`src/rtl/key_bounce_gen.sv`:
```
// Mechanical-key emulator: press bounce, clean hold, release bounce on key_out (active-low); KEY_BOUNCE_EN enables LFSR bounce toggling.
// Event spans 2*BOUNCE_CYC+HOLD_CYC cycles after press_req; done pulses next cycle; requests while busy or in the done cycle are dropped.
module key_bounce_gen #(
  parameter logic [23:0] BOUNCE_CYC = 24'd250_000,
  parameter logic [23:0] HOLD_CYC   = 24'd2_500_000,
  parameter int          SEG_W      = 8,
  parameter logic [15:0] LFSR_SEED  = 16'hACE1
) (
  input  logic       sys_clk,
  input  logic       sys_rst,
  input  logic       press_req,
  output logic       key_out,
  output logic       busy,
  output logic       done,
  output logic [7:0] edge_cnt
);

  typedef enum logic [1:0] {IDLE, P_BNC, HOLD, R_BNC} state_t;

  state_t      state_q, state_d;
  logic [23:0] wcnt_q, wcnt_d;
  logic        key_q, key_d;
  logic        busy_q, busy_d;
  logic        done_q, done_d;
  logic [7:0]  ecnt_q, ecnt_d;
  logic [7:0]  edge_cnt_q, edge_cnt_d;
  logic [7:0]  ecnt_base;
  logic        start;
  logic        win_end;
  logic        tgl;

  // The done cycle is already IDLE, so it has to be excluded explicitly.
  assign start   = (state_q == IDLE) && !done_q && press_req;
  assign win_end = (wcnt_q == 24'd0);

  always_ff @(posedge sys_clk or posedge sys_rst) begin
    if (sys_rst) begin
      state_q <= IDLE;
    end else begin
      state_q <= state_d;
    end
  end

  always_comb begin
    state_d = state_q;
    case (state_q)
      IDLE:    if (start)   state_d = P_BNC;
      P_BNC:   if (win_end) state_d = HOLD;
      HOLD:    if (win_end) state_d = R_BNC;
      R_BNC:   if (win_end) state_d = IDLE;
      default: state_d = IDLE;
    endcase
  end

  always_comb begin
    wcnt_d = wcnt_q;
    if (state_d != state_q) begin
      case (state_d)
        P_BNC, R_BNC: wcnt_d = BOUNCE_CYC - 24'd1;
        HOLD:         wcnt_d = HOLD_CYC - 24'd1;
        default:      wcnt_d = 24'd0;
      endcase
    end else if (!win_end) begin
      wcnt_d = wcnt_q - 24'd1;
    end
  end

`ifdef KEY_BOUNCE_EN
  localparam logic [15:0] SEED_EFF = (LFSR_SEED == 16'h0000) ? 16'h0001 : LFSR_SEED;

  logic [15:0]      lfsr_q, lfsr_d;
  logic [SEG_W-1:0] seg_q, seg_d;
  logic             in_bnc;
  logic             bnc_entry;

  assign in_bnc    = (state_q == P_BNC) || (state_q == R_BNC);
  assign bnc_entry = (state_d != state_q) && ((state_d == P_BNC) || (state_d == R_BNC));
  assign tgl       = in_bnc && (seg_q == '0);

  // LFSR is frozen in IDLE so each event replays deterministically from where the last one stopped.
  always_comb begin
    lfsr_d = lfsr_q;
    if (state_q != IDLE) begin
      lfsr_d = {lfsr_q[14:0], lfsr_q[15] ^ lfsr_q[13] ^ lfsr_q[12] ^ lfsr_q[10]};
    end
    seg_d = seg_q;
    if (bnc_entry || tgl) begin
      seg_d = lfsr_q[SEG_W-1:0];
    end else if (seg_q != '0) begin
      seg_d = seg_q - SEG_W'(1);
    end
  end

  always_ff @(posedge sys_clk or posedge sys_rst) begin
    if (sys_rst) begin
      lfsr_q <= SEED_EFF;
      seg_q  <= '0;
    end else begin
      lfsr_q <= lfsr_d;
      seg_q  <= seg_d;
    end
  end
`else
  logic unused_cfg;
  assign unused_cfg = ^{LFSR_SEED, SEG_W[0]};
  assign tgl        = 1'b0;
`endif

  // Window entry and the cycle after wcnt==1 (the window's last cycle) pin the level.
  always_comb begin
    key_d  = key_q;
    busy_d = (state_d != IDLE);
    done_d = (state_q == R_BNC) && win_end;
    case (state_d)
      IDLE:    key_d = 1'b1;
      P_BNC:   key_d = ((state_q != P_BNC) || (wcnt_q == 24'd1)) ? 1'b0 : (key_q ^ tgl);
      HOLD:    key_d = 1'b0;
      R_BNC:   key_d = ((state_q != R_BNC) || (wcnt_q == 24'd1)) ? 1'b1 : (key_q ^ tgl);
      default: key_d = 1'b1;
    endcase
  end

  always_comb begin
    ecnt_base = start ? 8'd0 : ecnt_q;
    ecnt_d    = ecnt_base;
    if ((key_d != key_q) && (ecnt_base != 8'hFF)) begin
      ecnt_d = ecnt_base + 8'd1;
    end
    edge_cnt_d = done_d ? ecnt_q : edge_cnt_q;
  end

  always_ff @(posedge sys_clk or posedge sys_rst) begin
    if (sys_rst) begin
      wcnt_q     <= 24'd0;
      key_q      <= 1'b1;
      busy_q     <= 1'b0;
      done_q     <= 1'b0;
      ecnt_q     <= 8'd0;
      edge_cnt_q <= 8'd0;
    end else begin
      wcnt_q     <= wcnt_d;
      key_q      <= key_d;
      busy_q     <= busy_d;
      done_q     <= done_d;
      ecnt_q     <= ecnt_d;
      edge_cnt_q <= edge_cnt_d;
    end
  end

  assign key_out  = key_q;
  assign busy     = busy_q;
  assign done     = done_q;
  assign edge_cnt = edge_cnt_q;

endmodule

```
`config.mk`:
```
export PLATFORM = ihp-sg13g2
export DESIGN_NAME = key_bounce_gen
export DESIGN_NICKNAME = d
export VERILOG_FILES = /design/src/rtl/key_bounce_gen.sv
export SDC_FILE = /design/constraint.sdc
export NUM_CORES = 1
export LEC_CHECK = 0
export BUFFER_PORTS_ARGS = -buffer_cell sg13g2_buf_2
export CAP_MARGIN = 20
export CORE_UTILIZATION = 35
export DETAILED_ROUTE_END_ITERATION = 8
export GPL_TIMING_DRIVEN = 0
export HOLD_SLACK_MARGIN = 0.12
export PLACE_DENSITY = 0.53
export SLEW_MARGIN = 20
export SYNTH_ARGS = -nofsm -noshare
export SYNTH_HDL_FRONTEND = slang
export SYNTH_SLANG_ARGS = --single-unit
```
`constraint.sdc`:
```
create_clock -name sys_clk -period 2 [get_ports sys_clk]
set_clock_uncertainty 0.1 [all_clocks]
set_input_delay 0.4 -clock sys_clk [delete_from_list [all_inputs] [get_ports sys_clk]]
set_output_delay 0.4 -clock sys_clk [all_outputs]
set_load 0.01 [all_outputs]
```
# ---- Word-level counts from Yosys, hierarchy flattened
# Cells that the tools add are included.
dict set report totals {
  inputBits 3
  out_inout_bits 11
  elab_cells 47
  ff_bits 45
}
dict set report classes {
  n_addsub 2
  muxes 13
  n_reduce_logical 12
  eq_ne 13
}
# op count
set ops {}
lappend ops {{24-bit 2-to-1 mux} 2}
lappend ops {{22-bit one-hot mux with 2 select lines} 1}
lappend ops {{24-bit by 1-bit == test with 1-bit output, second input constant} 1}
lappend ops {{24-bit zero test} 1}
lappend ops {{24-bit by 1-bit subtractor with 24-bit output, second input constant} 1}
lappend ops {{8-bit 2-to-1 mux} 2}
lappend ops {{8-bit by 1-bit adder with 8-bit output, second input constant} 1}
lappend ops {{2-bit == test, second input constant} 4}
lappend ops {{2-bit 2-to-1 mux} 4}
lappend ops {{8-bit != test, second input constant} 1}
lappend ops {{2-bit one-hot mux with 4 select lines} 1}
lappend ops {{2-bit by 1-bit == test with 1-bit output, second input constant} 2}
lappend ops {{1-bit logical AND} 4}
lappend ops {{2-bit zero test} 2}
lappend ops {{2-bit by 1-bit != test with 1-bit output, second input constant} 2}
lappend ops {{1-bit one-hot mux with 4 select lines} 1}
lappend ops {{1-bit logical OR} 2}
lappend ops {{1-bit 2-to-1 mux} 2}
lappend ops {{2-bit != test} 1}
lappend ops {{2-bit != test, second input constant} 1}
lappend ops {{2-bit nonzero test} 1}
lappend ops {{2-bit OR reduction} 1}
lappend ops {{1-bit zero test} 1}
lappend ops {{1-bit != test} 1}

# ---- Logic depth before layout (Yosys ltp)
# Gate-level depths: netlist of the first run.
dict set report logic_depth {
  ltp_word 10
  depth_mapped 9
  depth_no_buf 7
}

# ---- Least setup slack after synthesis of the first run
# No wires, ideal clock.
dict set report synth_timing {
  kind {register to register}
  startpoint {register wcnt_q[0]}
  endpoint {register ecnt_q[4]}
  n_path_buf 1
  synth_period_minus_slack_ps 1549
  t_required_ps 1775
  t_arrival_ps 1323
  setup_slack_ps 451
  path_stages_with_launch 9
  setup_time_ps 125
  cell_sequence {dfrbpq_1 nor4_2 nand3_1 nor2_2 nor4_2 nor4_2 buf_8 or3_1 a21oi_1}
}
dict set report synth_between {
  elab_chain_len 8
  elab_cells_between_ends 18
  cone_classes {eq/ne: 5; mux: 8; reduce/logical: 5}
}
# item line_no
set synth_lines {}
lappend synth_lines {{start: declaration} 21} ;# logic [23:0] wcnt_q, wcnt_d;
lappend synth_lines {{start signal: assignment} 141} ;# wcnt_q <= wcnt_d;
lappend synth_lines {{24-bit zero test} 34} ;# assign win_end = (wcnt_q == 24'd0);
lappend synth_lines {{2-bit 2-to-1 mux, on equally long branches} {50, 48, 49}}
lappend synth_lines {{2-bit one-hot mux with 4 select lines} 46} ;# case (state_q)
lappend synth_lines {{2-bit == test (tied with other cells)} 114} ;# case (state_d)
lappend synth_lines {{1-bit one-hot mux with 4 select lines (*)} 114}
lappend synth_lines {{1-bit != test (*)} 126} ;# if ((key_d != key_q) && (ecnt_base != 8'hFF)) begin
lappend synth_lines {{1-bit logical AND (*)} 126}
lappend synth_lines {{8-bit 2-to-1 mux (*)} 126}
lappend synth_lines {{via ecnt_d[4]} 25} ;# logic [7:0] ecnt_q, ecnt_d;
lappend synth_lines {{end signal: assignment} 145} ;# ecnt_q <= ecnt_d;
lappend synth_lines {{end: declaration} 25}
# The timed path passes the listed nets; every way through them passes the cells marked *.
# A chain may end at the register's enable or synchronous reset.

# ---- Worst setup path in the final report of the first run
dict set report layout_timing {
  startpoint {register wcnt_q[14]}
  endpoint {register ecnt_q[5]}
}
# The elaborated chain is that of the path after synthesis.

==> results.md, run 1 <==
- Timing analysis after detailed placement gives a worst setup slack of -72.9 ps.
- The number of endpoints with negative hold slack in the final report was 0.
- Once placement finished, the instance area stood at 0.00444 sq mm.
- Setup repair after global routing left no endpoint under its margin.
- Each instance of the synthesized netlist takes up on average 17.5 sq um.
- The fraction of layout cells with a size suffix above 1 is 12.8%.
- Sorting the synthesized cells by how often they occur yields sg13g2_dfrbpq_1, sg13g2_o21ai_1, sg13g2_nand2_1, sg13g2_nor2_1.
- The CTS tree is done.
- The worst register-to-register path has a depth of 11.
- The largest buffer count on any clock path is 2.
- The number of max-fanout violations in the final report is 0.
- The number of vias in the routed layout is 1870.
- Row generation in the floorplan step produced 28 rows.
- The arrival time reported for the critical path endpoint is 1860 ps.
- The first global-routing pass estimated 11700 um of wire.
- The cell taking the most area after synthesis is sg13g2_dfrbpq_1.
- The tool flagged a number of max-cap violations equal to 0.
- The number of instances in the synthesized netlist is 241.
- The total of flip-flops plus latches after synthesis is 45.
- The reg-to-reg critical path startpoint is wcnt_q[14]$_DFFE_PP0P_.
- STA classifies the critical path startpoint as a flop.
- The number of global-route vias before repair is 1902.
- The cell area after synthesis is 0.00422 sq mm.
- Registers take 0.00220 sq mm.
- The normalized max-slew margin is 90.1%.
- For the worst-skew pair, the clock arrives at the later sink with an insertion delay of 240 ps.
- The end point of the critical path is ecnt_q[5]$_DFF_PP0_.
- Fill cells in the final layout number 726.
- Setup violations remaining at the end of the flow were counted as 0.
- The maximum frequency from static timing analysis is 0.543 GHz.
- Cells fill 40.2% of the core in the end.
- The most used flip-flop cell after synthesis is sg13g2_dfrbpq_1.
- Entering global routing, the biggest net connects 9 pins.
- After detailed routing, the number of vias per cell comes to 6.47.
- The total power density per cell area is 333 mW/mm^2.
- For this floorplan the total number of well-tap instances is 0.
- For this run the aggregate overflow at the end of global routing stands at 0.
- The violation count after the first detailed-routing iteration is 106.
- The number of detailed-routing iterations run before antenna repair is 4.
- The peak ir drop on the vdd network is 0.00194 V.
- The total area of multi-input combinational cells is 0.00186 sq mm.
- The clock net in this run drives a total of 45 sinks.
- The port buffer count is 13.
- The count of hold-fix buffers inserted at cts is 0.
- The initial antenna violation count is 0.
- The data required time of the critical path is 2020 ps.
- The worst setup path is captured at a flop.
- The total inserted antenna cells is 0.
- The die covers 0.0210 sq mm.
- The remaining number of nets flagged by the antenna check after routing is 0.
- sg13g2_dfrbpq_1 is the most common cell in the netlist.
- The HPWL after detailed placement is 5260 um.
- The vertical die dimension is 145 um.
- The launch point of the worst hold path is edge_cnt[0]$_DFFE_PP0P_.
- CTS built an H-tree with a depth of 3.
- By area the synthesized netlist is led by sg13g2_dfrbpq_1, sg13g2_o21ai_1, sg13g2_xnor2_1.
- The library cell used as clock root buffer is sg13g2_buf_4.
- The detail-routed net length per standard cell is 24.8 um.
- Once the floorplan was initialized, standard cells occupied 36.4% of the core.
- The portion of synthesized cell area occupied by the leading cell type is 52.3%.
- Routability-driven placement finished with a final weighted congestion of 0.447.
- The number of cells after detailed placement is 269.
- The die is 145 um wide.
- The post-route setup TNS is 0 ps.
- The post-synthesis to final-layout area growth is 10.3%.
- In this run the worst setup path begins at wcnt_q[14]$_DFFE_PP0P_.
- The worst path needs 1840 ps of the cycle, external delays included.
- The number of max-slew violations in the final report came to 0.
- The clock edge transition at the registers on the reported setup and hold paths is 40 ps.
- For this run, the number of Yosys warnings is 1.
- The clock buffer count from CTS is 9.
- The period utilization is 92.1%.
- The standby leakage power is 0.451 uW.
- The sequential cell area fraction in the yosys report is 52.3%.
- The number of nets in the final layout is 291.
- The number of different library cells in the post-synthesis netlist is 32.
- For the pin with the worst max-slew slack, the measured transition is 249 ps.
- The sum of routed wire length over all layers is 7160 um.
- The startpoint-to-endpoint class of the critical path is flop to flop.
- The endpoint identified for the worst register-to-register timing path is ecnt_q[5]$_DFF_PP0_.
- The I/O pin count is 14.
- The worst min-delay path category is flop to flop.
- The number of remaining DRC errors is 0.
- The flow ran to the end, and the final reports show no timing, DRC or antenna violations.
- The cell area after layout is 0.00465 sq mm.
- The area of the core is 0.0116 sq mm.
- The post-layout worst setup margin is 157 ps.
- In this run the worst path has a maximum fanout of 8.
- The setup slack on the worst flop-to-flop path is 160 ps.
- For this run, the number of standard cells in the final layout without fillers is 289.
- The total global-route track usage is 4.92%.
- The synthesized net count is 244.
## per-stage QoR
stage / hold slack [ps] / power [uW]
after CTS: 183 / 1560
after global placement: 168 / 1190
after floorplan: 155 / 1180
after detailed placement: 170 / 1190
final: 183 / 1550
after global routing: 195 / 1590
## layout by cell type (no fill, tap or decap), types with 2 or more instances in the layout
cell             count
sg13g2_xnor2_1      11
sg13g2_nand3b_1      5
sg13g2_o21ai_1      29
sg13g2_nor2b_1       7
sg13g2_nand3_1      10
sg13g2_mux2_1        8
sg13g2_buf_1        27
sg13g2_and2_1        5
sg13g2_and4_1        4
sg13g2_nand4_1       5
sg13g2_nor4_1        2
sg13g2_nand2_1      21
sg13g2_nand2b_1      7
sg13g2_or3_1         3
sg13g2_or3_2         2
sg13g2_a22oi_1       3
sg13g2_dfrbpq_1     45
sg13g2_nor4_2        6
sg13g2_nor3_1        8
sg13g2_nor2_1       20
sg13g2_buf_4        10
sg13g2_buf_2        16
sg13g2_a221oi_1      2
sg13g2_xor2_1        4
sg13g2_a21oi_1       9
sg13g2_inv_1        14
## layout make-up
type                            instances  share of cell area (%)
Clock inverter                          3                   0.351
Sequential cell                        45                    47.4
Multi-Input combinational cell        176                    40.0
Timing Repair Buffer                   36                    6.20
Clock buffer                            9                    2.81
Buffer                                  9                    1.95
Inverter                               11                    1.29
## worst max-delay path, cell delays in order, from the launching register on
cell and delay, ps:
sg13g2_dfrbpq_1 200, sg13g2_nor4_2 230, sg13g2_nand4_1 220, sg13g2_buf_1 110, sg13g2_buf_1 70, sg13g2_o21ai_1 80, sg13g2_a22oi_1 130, sg13g2_nor4_2 180
sg13g2_buf_8 130, sg13g2_buf_2 120, sg13g2_or3_1 110, sg13g2_a21oi_1 50
## power by group
group          switching, uW  total [uW]  internal [uW]
registers                  0        1160           1160
clock network            203         373            170
logic                   14.5        18.3           3.75
total                    217        1550           1330
## metal layers
metal / GRT usage (%) / vias up / wire (um)
Metal5: 0 / - / 0
Metal4: 0 / 0 / 63
Metal3: 7.84 / 20 / 3150
Metal2: 12.4 / 875 / 3940
Metal1: - / 975 / -
## registers in the layout, indices dropped and copies added (netlist names)
name / cells
wcnt_q: 24
ecnt_q: 8
edge_cnt: 8
state_q: 2
busy: 1
done: 1
key_out: 1
## repair_timing
item                                    CTS  global route
endpoints found under the setup margin    5            11
pin swaps                                 4             5
resized for setup                         0             2
setup buffers                             3             5
## how the worst min path moves through the flow
| stage | depth (start not counted) | end |
|---|---|---|
| after global routing | 2 | wcnt_q[23]$_DFFE_PP0P_ |
| after floorplan | 2 | wcnt_q[23]$_DFFE_PP0P_ |
| final | 2 | edge_cnt[0]$_DFFE_PP0P_ |
| after CTS | 2 | wcnt_q[23]$_DFFE_PP0P_ |
| after global placement | 2 | wcnt_q[23]$_DFFE_PP0P_ |
| after detailed placement | 2 | wcnt_q[23]$_DFFE_PP0P_ |
## cells by family after synthesis
| kind of cell | count (synthesis) | share of synthesized area [%] |
|---|---|---|
| XOR/XNOR | 15 | 5.16 |
| buffers and inverters | 20 | 3.57 |
| multiplexers | 8 | 3.44 |
| flip-flops | 45 | 52.3 |
| AO/OA/AOI/OAI | 43 | 9.64 |
| AND/OR/NAND/NOR | 110 | 25.9 |
(Power assumes the default switching activity.)
==> run 2, diff against run 1 <==
--- a/config.mk
+++ b/config.mk
@@ -7,11 +7,14 @@
 export LEC_CHECK = 0
 export BUFFER_PORTS_ARGS = -buffer_cell sg13g2_buf_2
 export CAP_MARGIN = 20
+export CELL_PAD_IN_SITES_DETAIL_PLACEMENT = 2
+export CELL_PAD_IN_SITES_GLOBAL_PLACEMENT = 2
+export CORE_ASPECT_RATIO = 0.9
 export CORE_UTILIZATION = 35
 export DETAILED_ROUTE_END_ITERATION = 8
 export GPL_TIMING_DRIVEN = 0
 export HOLD_SLACK_MARGIN = 0.12
-export PLACE_DENSITY = 0.53
+export PLACE_DENSITY = 0.71
 export SLEW_MARGIN = 20
 export SYNTH_ARGS = -nofsm -noshare
 export SYNTH_HDL_FRONTEND = slang
==> results.md, run 2 (synthesis results as in run 1) <==
- The first detailed-routing pass ran for 4 iterations.
- The largest net degree at the start of global routing is 9.
- The area of the core is 0.0118 sq mm.
- The worst setup path is launched from a flop.
- The register with the most flip-flops in the layout has 24 of them.
- Summed over all nets, the switching power comes to 226 uW.
- The number of failing setup endpoints in the final timing report is 0.
- The final period demand of the worst path is 1890 ps.
- The first routing iteration left 79 violations.
- The number of vias in the routed layout is 1878.
- STA puts the critical path data required time at 2000 ps.
- During I/O placement, the number of pins put on the boundary was 14.
- The period utilization is 94.3%.
- Counting flops per register, the top entry is wcnt_q.
- The number of cells on the worst hold path is 2.
- The total power density per cell area is 333 mW/mm^2.
- The largest buffer count on any clock path is 2.
- STA classifies the critical path endpoint as a flop.
- The remaining number of nets flagged by the antenna check after routing is 0.
- Cells fill 39.8% of the core in the end.
- The global-route wire length before repair is 13300 um.
- The sum of routed wire length over all layers is 8200 um.
- The port buffer count is 13.
- Once detailed placement completed, the half-perimeter wirelength came to 6230 um.
- The largest stage delay on the critical path is 240 ps.
- The highest-delay cell along the critical path is sg13g2_and4_1.
- The launch point of the worst hold path is wcnt_q[23]$_DFFE_PP0P_.
- The CTS sink count is 45.
- Based on the critical path, the design can be clocked at up to 0.530 GHz.
- The mean number of vias per cell is 6.41.
- The post-synthesis to final-layout area growth is 11.1%.
- Timing analysis after detailed placement gives a worst setup slack of -145 ps.
- Across the run, the number of max-cap violations was 0.
- The total global-route track usage is 5.59%.
- Across the placement rows, the number of tap cells is 0.
- The peak ir drop on the vdd network is 0.00312 V.
- At the pin with the least slew margin, the transition time is 271 ps.
- The internal portion of the total power is 1330 uW.
- The congestion estimate from routability-driven global placement came to 0.436.
- The H-tree depth is 3.
- The total inserted antenna cells is 0.
- The initial utilization of the core area, before any placement, comes to 35.9%.
- The family with the most delay on the worst path is simple AND/OR/NAND/NOR gates.
- The die area is 0.0210 sq mm.
- The relative contribution of sequential cells to total power is 74.3%.
- The vertical die dimension is 139 um.
- Across all register-to-register paths, the minimum setup slack is 110 ps.
- The CTS tree is done.
- The design draws 1560 uW.
- After floorplanning, the core was divided into 27 placement rows.
- The library cells used most frequently in the layout, excluding fill and tap cells, are sg13g2_dfrbpq_1, sg13g2_buf_1, sg13g2_o21ai_1, sg13g2_nand2_1, sg13g2_nor2_1.
- By startpoint and endpoint, the worst setup path is classified as flop to flop.
- Fill cells in the final layout number 810.
- The sequential cells in the finished layout cover a total of 0.00221 sq mm.
- The overflow left after global routing is 0.
- The count of hold-fix buffers inserted at cts is 0.
- The most common library cell in the layout ignoring fill and taps is sg13g2_dfrbpq_1.
- In this run the cell area measured after placement is 0.00445 sq mm.
- Setup total negative slack on the finished layout was measured at 0 ps.
- The relative contribution of the clock network to total power is 24.5%.
- The arrival time reported for the critical path endpoint is 1890 ps.
- The clock buffer count from CTS is 9.
- The reg-to-reg critical path startpoint is wcnt_q[8]$_DFFE_PP0P_.
- The fraction of layout cells with a size suffix above 1 is 13.3%.
- The worst min-delay path category is flop to flop.
- The cell area after layout is 0.00468 sq mm.
- Traced cell by cell, the critical path runs through nor4_2 > and4_1 > nand2b_1 > buf_4 > buf_2 > nor3_2 > nor4_2 > buf_8 > buf_2 > or3_1 > a21oi_1.
- The number of global-route vias before repair was 2117.
- In this run the clock root is driven by a sg13g2_buf_4.
- Combinational logic burns 1.2% of the power.
- The run finished with clean final reports.
- The initial antenna violation count is 0.
- In this run the worst path has a maximum fanout of 8.
- The multi-input combinational cells in the finished layout cover a total of 0.00186 sq mm.
- The die extent in x is 151 um.
- The worst register-to-register path has a depth of 11.
- After detailed routing, the number of remaining DRC violations is 0.
- Together, buffers and inverters on the worst path number 4.
- The number of endpoints with negative hold slack in the final report is 0.
- Net switching is 14.5% of the power.
- The analysis attributes to cell leakage a power of 0.449 uW.
- The capture endpoint of the worst hold path is wcnt_q[23]$_DFFE_PP0P_.
- Dividing the detail-routed wire length by the instance count gives 28.0 um.
- The worst flop-to-flop path endpoint is ecnt_q[6]$_DFF_PP0_.
- The post-layout worst setup margin is 113 ps.
- The number of max-fanout violations in the final report is 0.
- The number of max-slew violations in the final report was 0.
- The clock insertion delay at the later pin of the skew report is 240 ps.
- After the last flow step, the layout net total stands at 295.
- Headroom to the max-slew limit came out at 89.2%.
- After clock tree synthesis, the clock-pin slew on the worst setup and hold paths is 50 ps.
run 2: layout make-up:
cell class / instances / area share [%]
Buffer: 9 / 1.94
Clock buffer: 9 / 2.79
Clock inverter: 3 / 0.349
Inverter: 11 / 1.28
Multi-Input combinational cell: 176 / 39.7
Sequential cell: 45 / 47.1
Timing Repair Buffer: 40 / 6.82
run 2: worst min-delay path, stage by stage (launching register included):
cell	delay, ps
sg13g2_dfrbpq_1	190
sg13g2_inv_1	40
sg13g2_nor3_1	30
run 2: per-stage QoR:
step,hold WS (ps),std cells
final,188,293
after detailed placement,178,270
after global placement,173,254
after CTS,193,286
after global routing,206,293
after floorplan,155,241
run 2: worst max path at each step:
stage                            from                     end  slack (ps)  depth (start not counted)
2_1_floorplan   wcnt_q[0]$_DFFE_PP0P_     ecnt_q[4]$_DFF_PP0_         450                          8
3_3_place_gp                  sys_rst  wcnt_q[22]$_DFFE_PP0P_          90                          2
3_5_place_dp    wcnt_q[0]$_DFFE_PP0P_     ecnt_q[6]$_DFF_PP0_        -150                         11
4_1_cts        wcnt_q[14]$_DFFE_PP0P_     ecnt_q[6]$_DFF_PP0_          30                         11
5_1_grt         wcnt_q[8]$_DFFE_PP0P_     ecnt_q[6]$_DFF_PP0_         -30                         10
6_report        wcnt_q[8]$_DFFE_PP0P_     ecnt_q[6]$_DFF_PP0_         110                         11
run 2: what timing repair did:
item	CTS	global route
setup endpoints to repair	9	11
setup buffers	4	7
pin swaps	4	7
resized for setup	0	4
run 2: metal layers:
layer / track usage, % / wire, um / vias up
Metal3: 9.18 / 3590 / 6
Metal5: 0 / 0 / -
Metal1: - / - / 984
Metal2: 13.6 / 4530 / 888
Metal4: 0 / 81 / 0
run 2: power groups by stage:
stage / Combinational, uW / Sequential (uW) / Clock (uW)
6_report: 18.6 / 1160 / 382
5_1_grt: 21.1 / 1160 / 434
4_1_cts: 19.2 / 1160 / 391
3_5_place_dp: 19.4 / 1170 / 0
3_3_place_gp: 14.9 / 1170 / 0
2_1_floorplan: 9.75 / 1170 / 0
==> run 3, diff against run 2 <==
--- a/config.mk
+++ b/config.mk
@@ -10,11 +10,13 @@
 export CELL_PAD_IN_SITES_DETAIL_PLACEMENT = 2
 export CELL_PAD_IN_SITES_GLOBAL_PLACEMENT = 2
 export CORE_ASPECT_RATIO = 0.9
+export CORE_MARGIN = 20
 export CORE_UTILIZATION = 35
 export DETAILED_ROUTE_END_ITERATION = 8
 export GPL_TIMING_DRIVEN = 0
 export HOLD_SLACK_MARGIN = 0.12
 export PLACE_DENSITY = 0.71
+export SETUP_SLACK_MARGIN = 0.15
 export SLEW_MARGIN = 20
 export SYNTH_ARGS = -nofsm -noshare
 export SYNTH_HDL_FRONTEND = slang
==> results.md, run 3 (synthesis results as in run 1) <==
- From synthesis to final layout, the design area changed by 12.1%.
- For the worst setup path, the data arrival time is 1830 ps.
- Once placement finished, the instance area stood at 0.00444 sq mm.
- The finished layout holds 293 standard cells, fillers aside.
- The number of remaining DRC errors is 0.
- STA classifies the critical path endpoint as a flop.
- The CTS sink count is 45.
- The flow ran to the end, and the final reports show no timing, DRC or antenna violations.
- The total power density per cell area is 330 mW/mm^2.
- The period utilization is 91.2%.
- The number of nets in the final layout is 295.
- The CTS tree is done.
- The net switching component of the power is 225 uW.
- Net switching is 14.4% of the power.
- The die extent in x is 156 um.
- The critical path is of the flop to flop type.
- The vertical die dimension is 144 um.
- The first routing iteration left 58 violations.
- The largest buffer count on any clock path is 2.
- The total global-route track usage is 5.32%.
- In the final layout, the share of cells above drive strength 1 is 16.0%.
- Once detail routing completed, the nets flagged for antenna violations numbered 0.
- The peak ir drop on the vdd network is 0.00473 V.
- CTS built an H-tree with a depth of 3.
- The standby leakage power is 0.427 uW.
- Detailed placement finished with a half-perimeter wire length of 6240 um.
- The initial antenna violation count is 0.
- The congestion estimate from routability-driven global placement came to 0.475.
- The clock buffer count from CTS is 9.
- The internal power of the cells totals 1330 uW.
- Across all hold checks on the routed design, the worst slack comes to 189 ps.
- The cell sitting at the root of the clock tree is a sg13g2_buf_4.
- The mean number of vias per cell is 6.39.
- Max-cap violations in this run came to 0.
- The clock insertion delay at the later pin of the skew report is 230 ps.
- The library cells used most frequently in the layout, excluding fill and tap cells, are sg13g2_dfrbpq_1, sg13g2_o21ai_1, sg13g2_buf_1, sg13g2_nor2_1, sg13g2_nand2_1.
- Dividing the detail-routed wire length by the instance count gives 28.9 um.
- The total inserted antenna cells is 0.
- The critical path goes through nor4_2 > nand4_1 > buf_2 > buf_1 > o21ai_1 > a22oi_1 > nor4_2 > buf_8 > buf_8 > o21ai_1 > a21oi_1.
- The number of cells after detailed placement is 269.
- The register containing the most flip-flops in the final layout is wcnt_q.
- The number of max-fanout violations in the final report was 0.
- Summed over all layers, the routed wires come to 8480 um.
- The flip-flop count of the largest register, all copies and words added is 24.
- The number of global-route vias before repair is 2018.
- The transition time at the pin with the least slew margin is 248 ps.
- The number of failing setup endpoints in the final timing report is 0.
- The final period demand of the worst path is 1820 ps.
- The worst hold path belongs to the class flop to flop.
- The worst hold path was traced through 2 stages.
- The area of the core is 0.0113 sq mm.
- Derived from the worst setup path, the maximum achievable clock frequency is 0.548 GHz.
- The relative contribution of the clock network to total power is 24.5%.
- The normalized max-slew margin is 90.1%.
- The number of detailed-routing iterations run before antenna repair is 4.
- The port buffer count is 13.
- STA puts the critical path data required time at 2000 ps.
- After routing, the total negative slack on setup checks comes to 0 ps.
- After routing the design area is 0.00473 sq mm.
- The share of total power dissipated in combinational logic is 1.2%.
- The initial utilization of the core area, before any placement, comes to 37.2%.
- The slowest stage of the critical path is the sg13g2_nor4_2 cell.
- The number of endpoints with negative hold slack in the final report is 0.
- After global routing the overflow that remains totals 0.
- The I/O pin count is 14.
- The relative contribution of sequential cells to total power is 74.4%.
- STA classifies the critical path startpoint as a flop.
- The final route contains 1871 vias.
- The die area is 0.0224 sq mm.
- The number of cells on the worst reg-to-reg path is 11.
- The largest net degree at the start of global routing is 9.
- The number of cell rows is 26.
- The number of max-slew violations in the final report is 0.
- Clock-pin slew was measured on the worst setup and hold paths at 50 ps.
- Setup repair after global routing could not meet its margin everywhere.
- The largest single stage delay on the critical path is 250 ps.
- Of all nets on the critical path, the largest fanout is 8.
- The setup slack on the worst flop-to-flop path is 180 ps.
- The first global-routing pass estimated 13400 um of wire.
- The most common library cell in the layout ignoring fill and taps is sg13g2_dfrbpq_1.
- Across the placement rows, the number of tap cells is 0.
- Cells fill 41.7% of the core in the end.
-- run 3: cell count changes in the layout (fill, tap and decap cells not counted) --
cell | previous run | this run
sg13g2_buf_1 | 30 | 26
sg13g2_buf_2 | 17 | 19
sg13g2_dfrbpq_1 | 44 | 42
sg13g2_dfrbpq_2 | 1 | 3
sg13g2_buf_4 | 10 | 11
sg13g2_buf_8 | 1 | 2
sg13g2_nand2_1 | 21 | 20
sg13g2_nand2_2 | 0 | 1
sg13g2_nor3_1 | 8 | 7
sg13g2_nor3_2 | 1 | 2
-- run 3: cell type report --
| class | count | area, sq um |
|---|---|---|
| clock inverters | 3 | 16.3 |
| clock buffers | 9 | 131 |
| plain buffers | 9 | 92.5 |
| multi-input cells | 176 | 1870 |
| flip-flops and latches | 45 | 2210 |
| inverters | 11 | 59.9 |
| fillers | 742 | 6600 |
| repair buffers | 40 | 345 |
-- run 3: routing by layer --
metal	wire length, um	global-route usage, %	vias up
Metal1	-	-	981
Metal2	4680	12.7	881
Metal3	3780	8.92	9
Metal4	25	0	0
Metal5	0	0	-
-- run 3: critical path, delay by kind of cell (launching register included) --
kind / cells / cell delay (ps)
AOI/OAI and AO/OA: 4 / 380
and+or+nand+nor: 3 / 610
buffers and inverters: 4 / 390
DFF: 1 / 200
-- run 3: stage by stage --
stage / total power, uW / setup slack (ps)
2_1_floorplan: 1180 / 451
3_3_place_gp: 1190 / 81.0
3_5_place_dp: 1190 / 37.3
4_1_cts: 1570 / 153
5_1_grt: 1600 / 78.5
6_report: 1560 / 175
-- run 3: power by group through the flow --
stage	Clock [uW]	Sequential, uW	Combinational (uW)
after global routing	426	1160	20.8
after global placement	0	1170	15.0
after detailed placement	0	1170	19.4
after CTS	398	1160	19.0
final	381	1160	18.3
after floorplan	0	1170	9.75
-- run 3: final timing paths --
path	startpoint	endpoint
worst max-delay path	wcnt_q[14]$_DFFE_PP0P_	ecnt_q[5]$_DFF_PP0_
worst min-delay path	edge_cnt[0]$_DFFE_PP0P_	edge_cnt[0]$_DFFE_PP0P_
worst max register to register	wcnt_q[14]$_DFFE_PP0P_	ecnt_q[5]$_DFF_PP0_
worst min register to register	edge_cnt[0]$_DFFE_PP0P_	edge_cnt[0]$_DFFE_PP0P_
max in group asynchronous	sys_rst	edge_cnt[7]$_DFFE_PP0P_
min in group asynchronous	sys_rst	edge_cnt[0]$_DFFE_PP0P_
-- run 3: repair_timing --
action / CTS / global route
pin swaps: 5 / 7
setup buffers: 5 / 7
resized for setup: 2 / 11
hold buffers: 0 / 0
endpoints found under the setup margin: 11 / 20
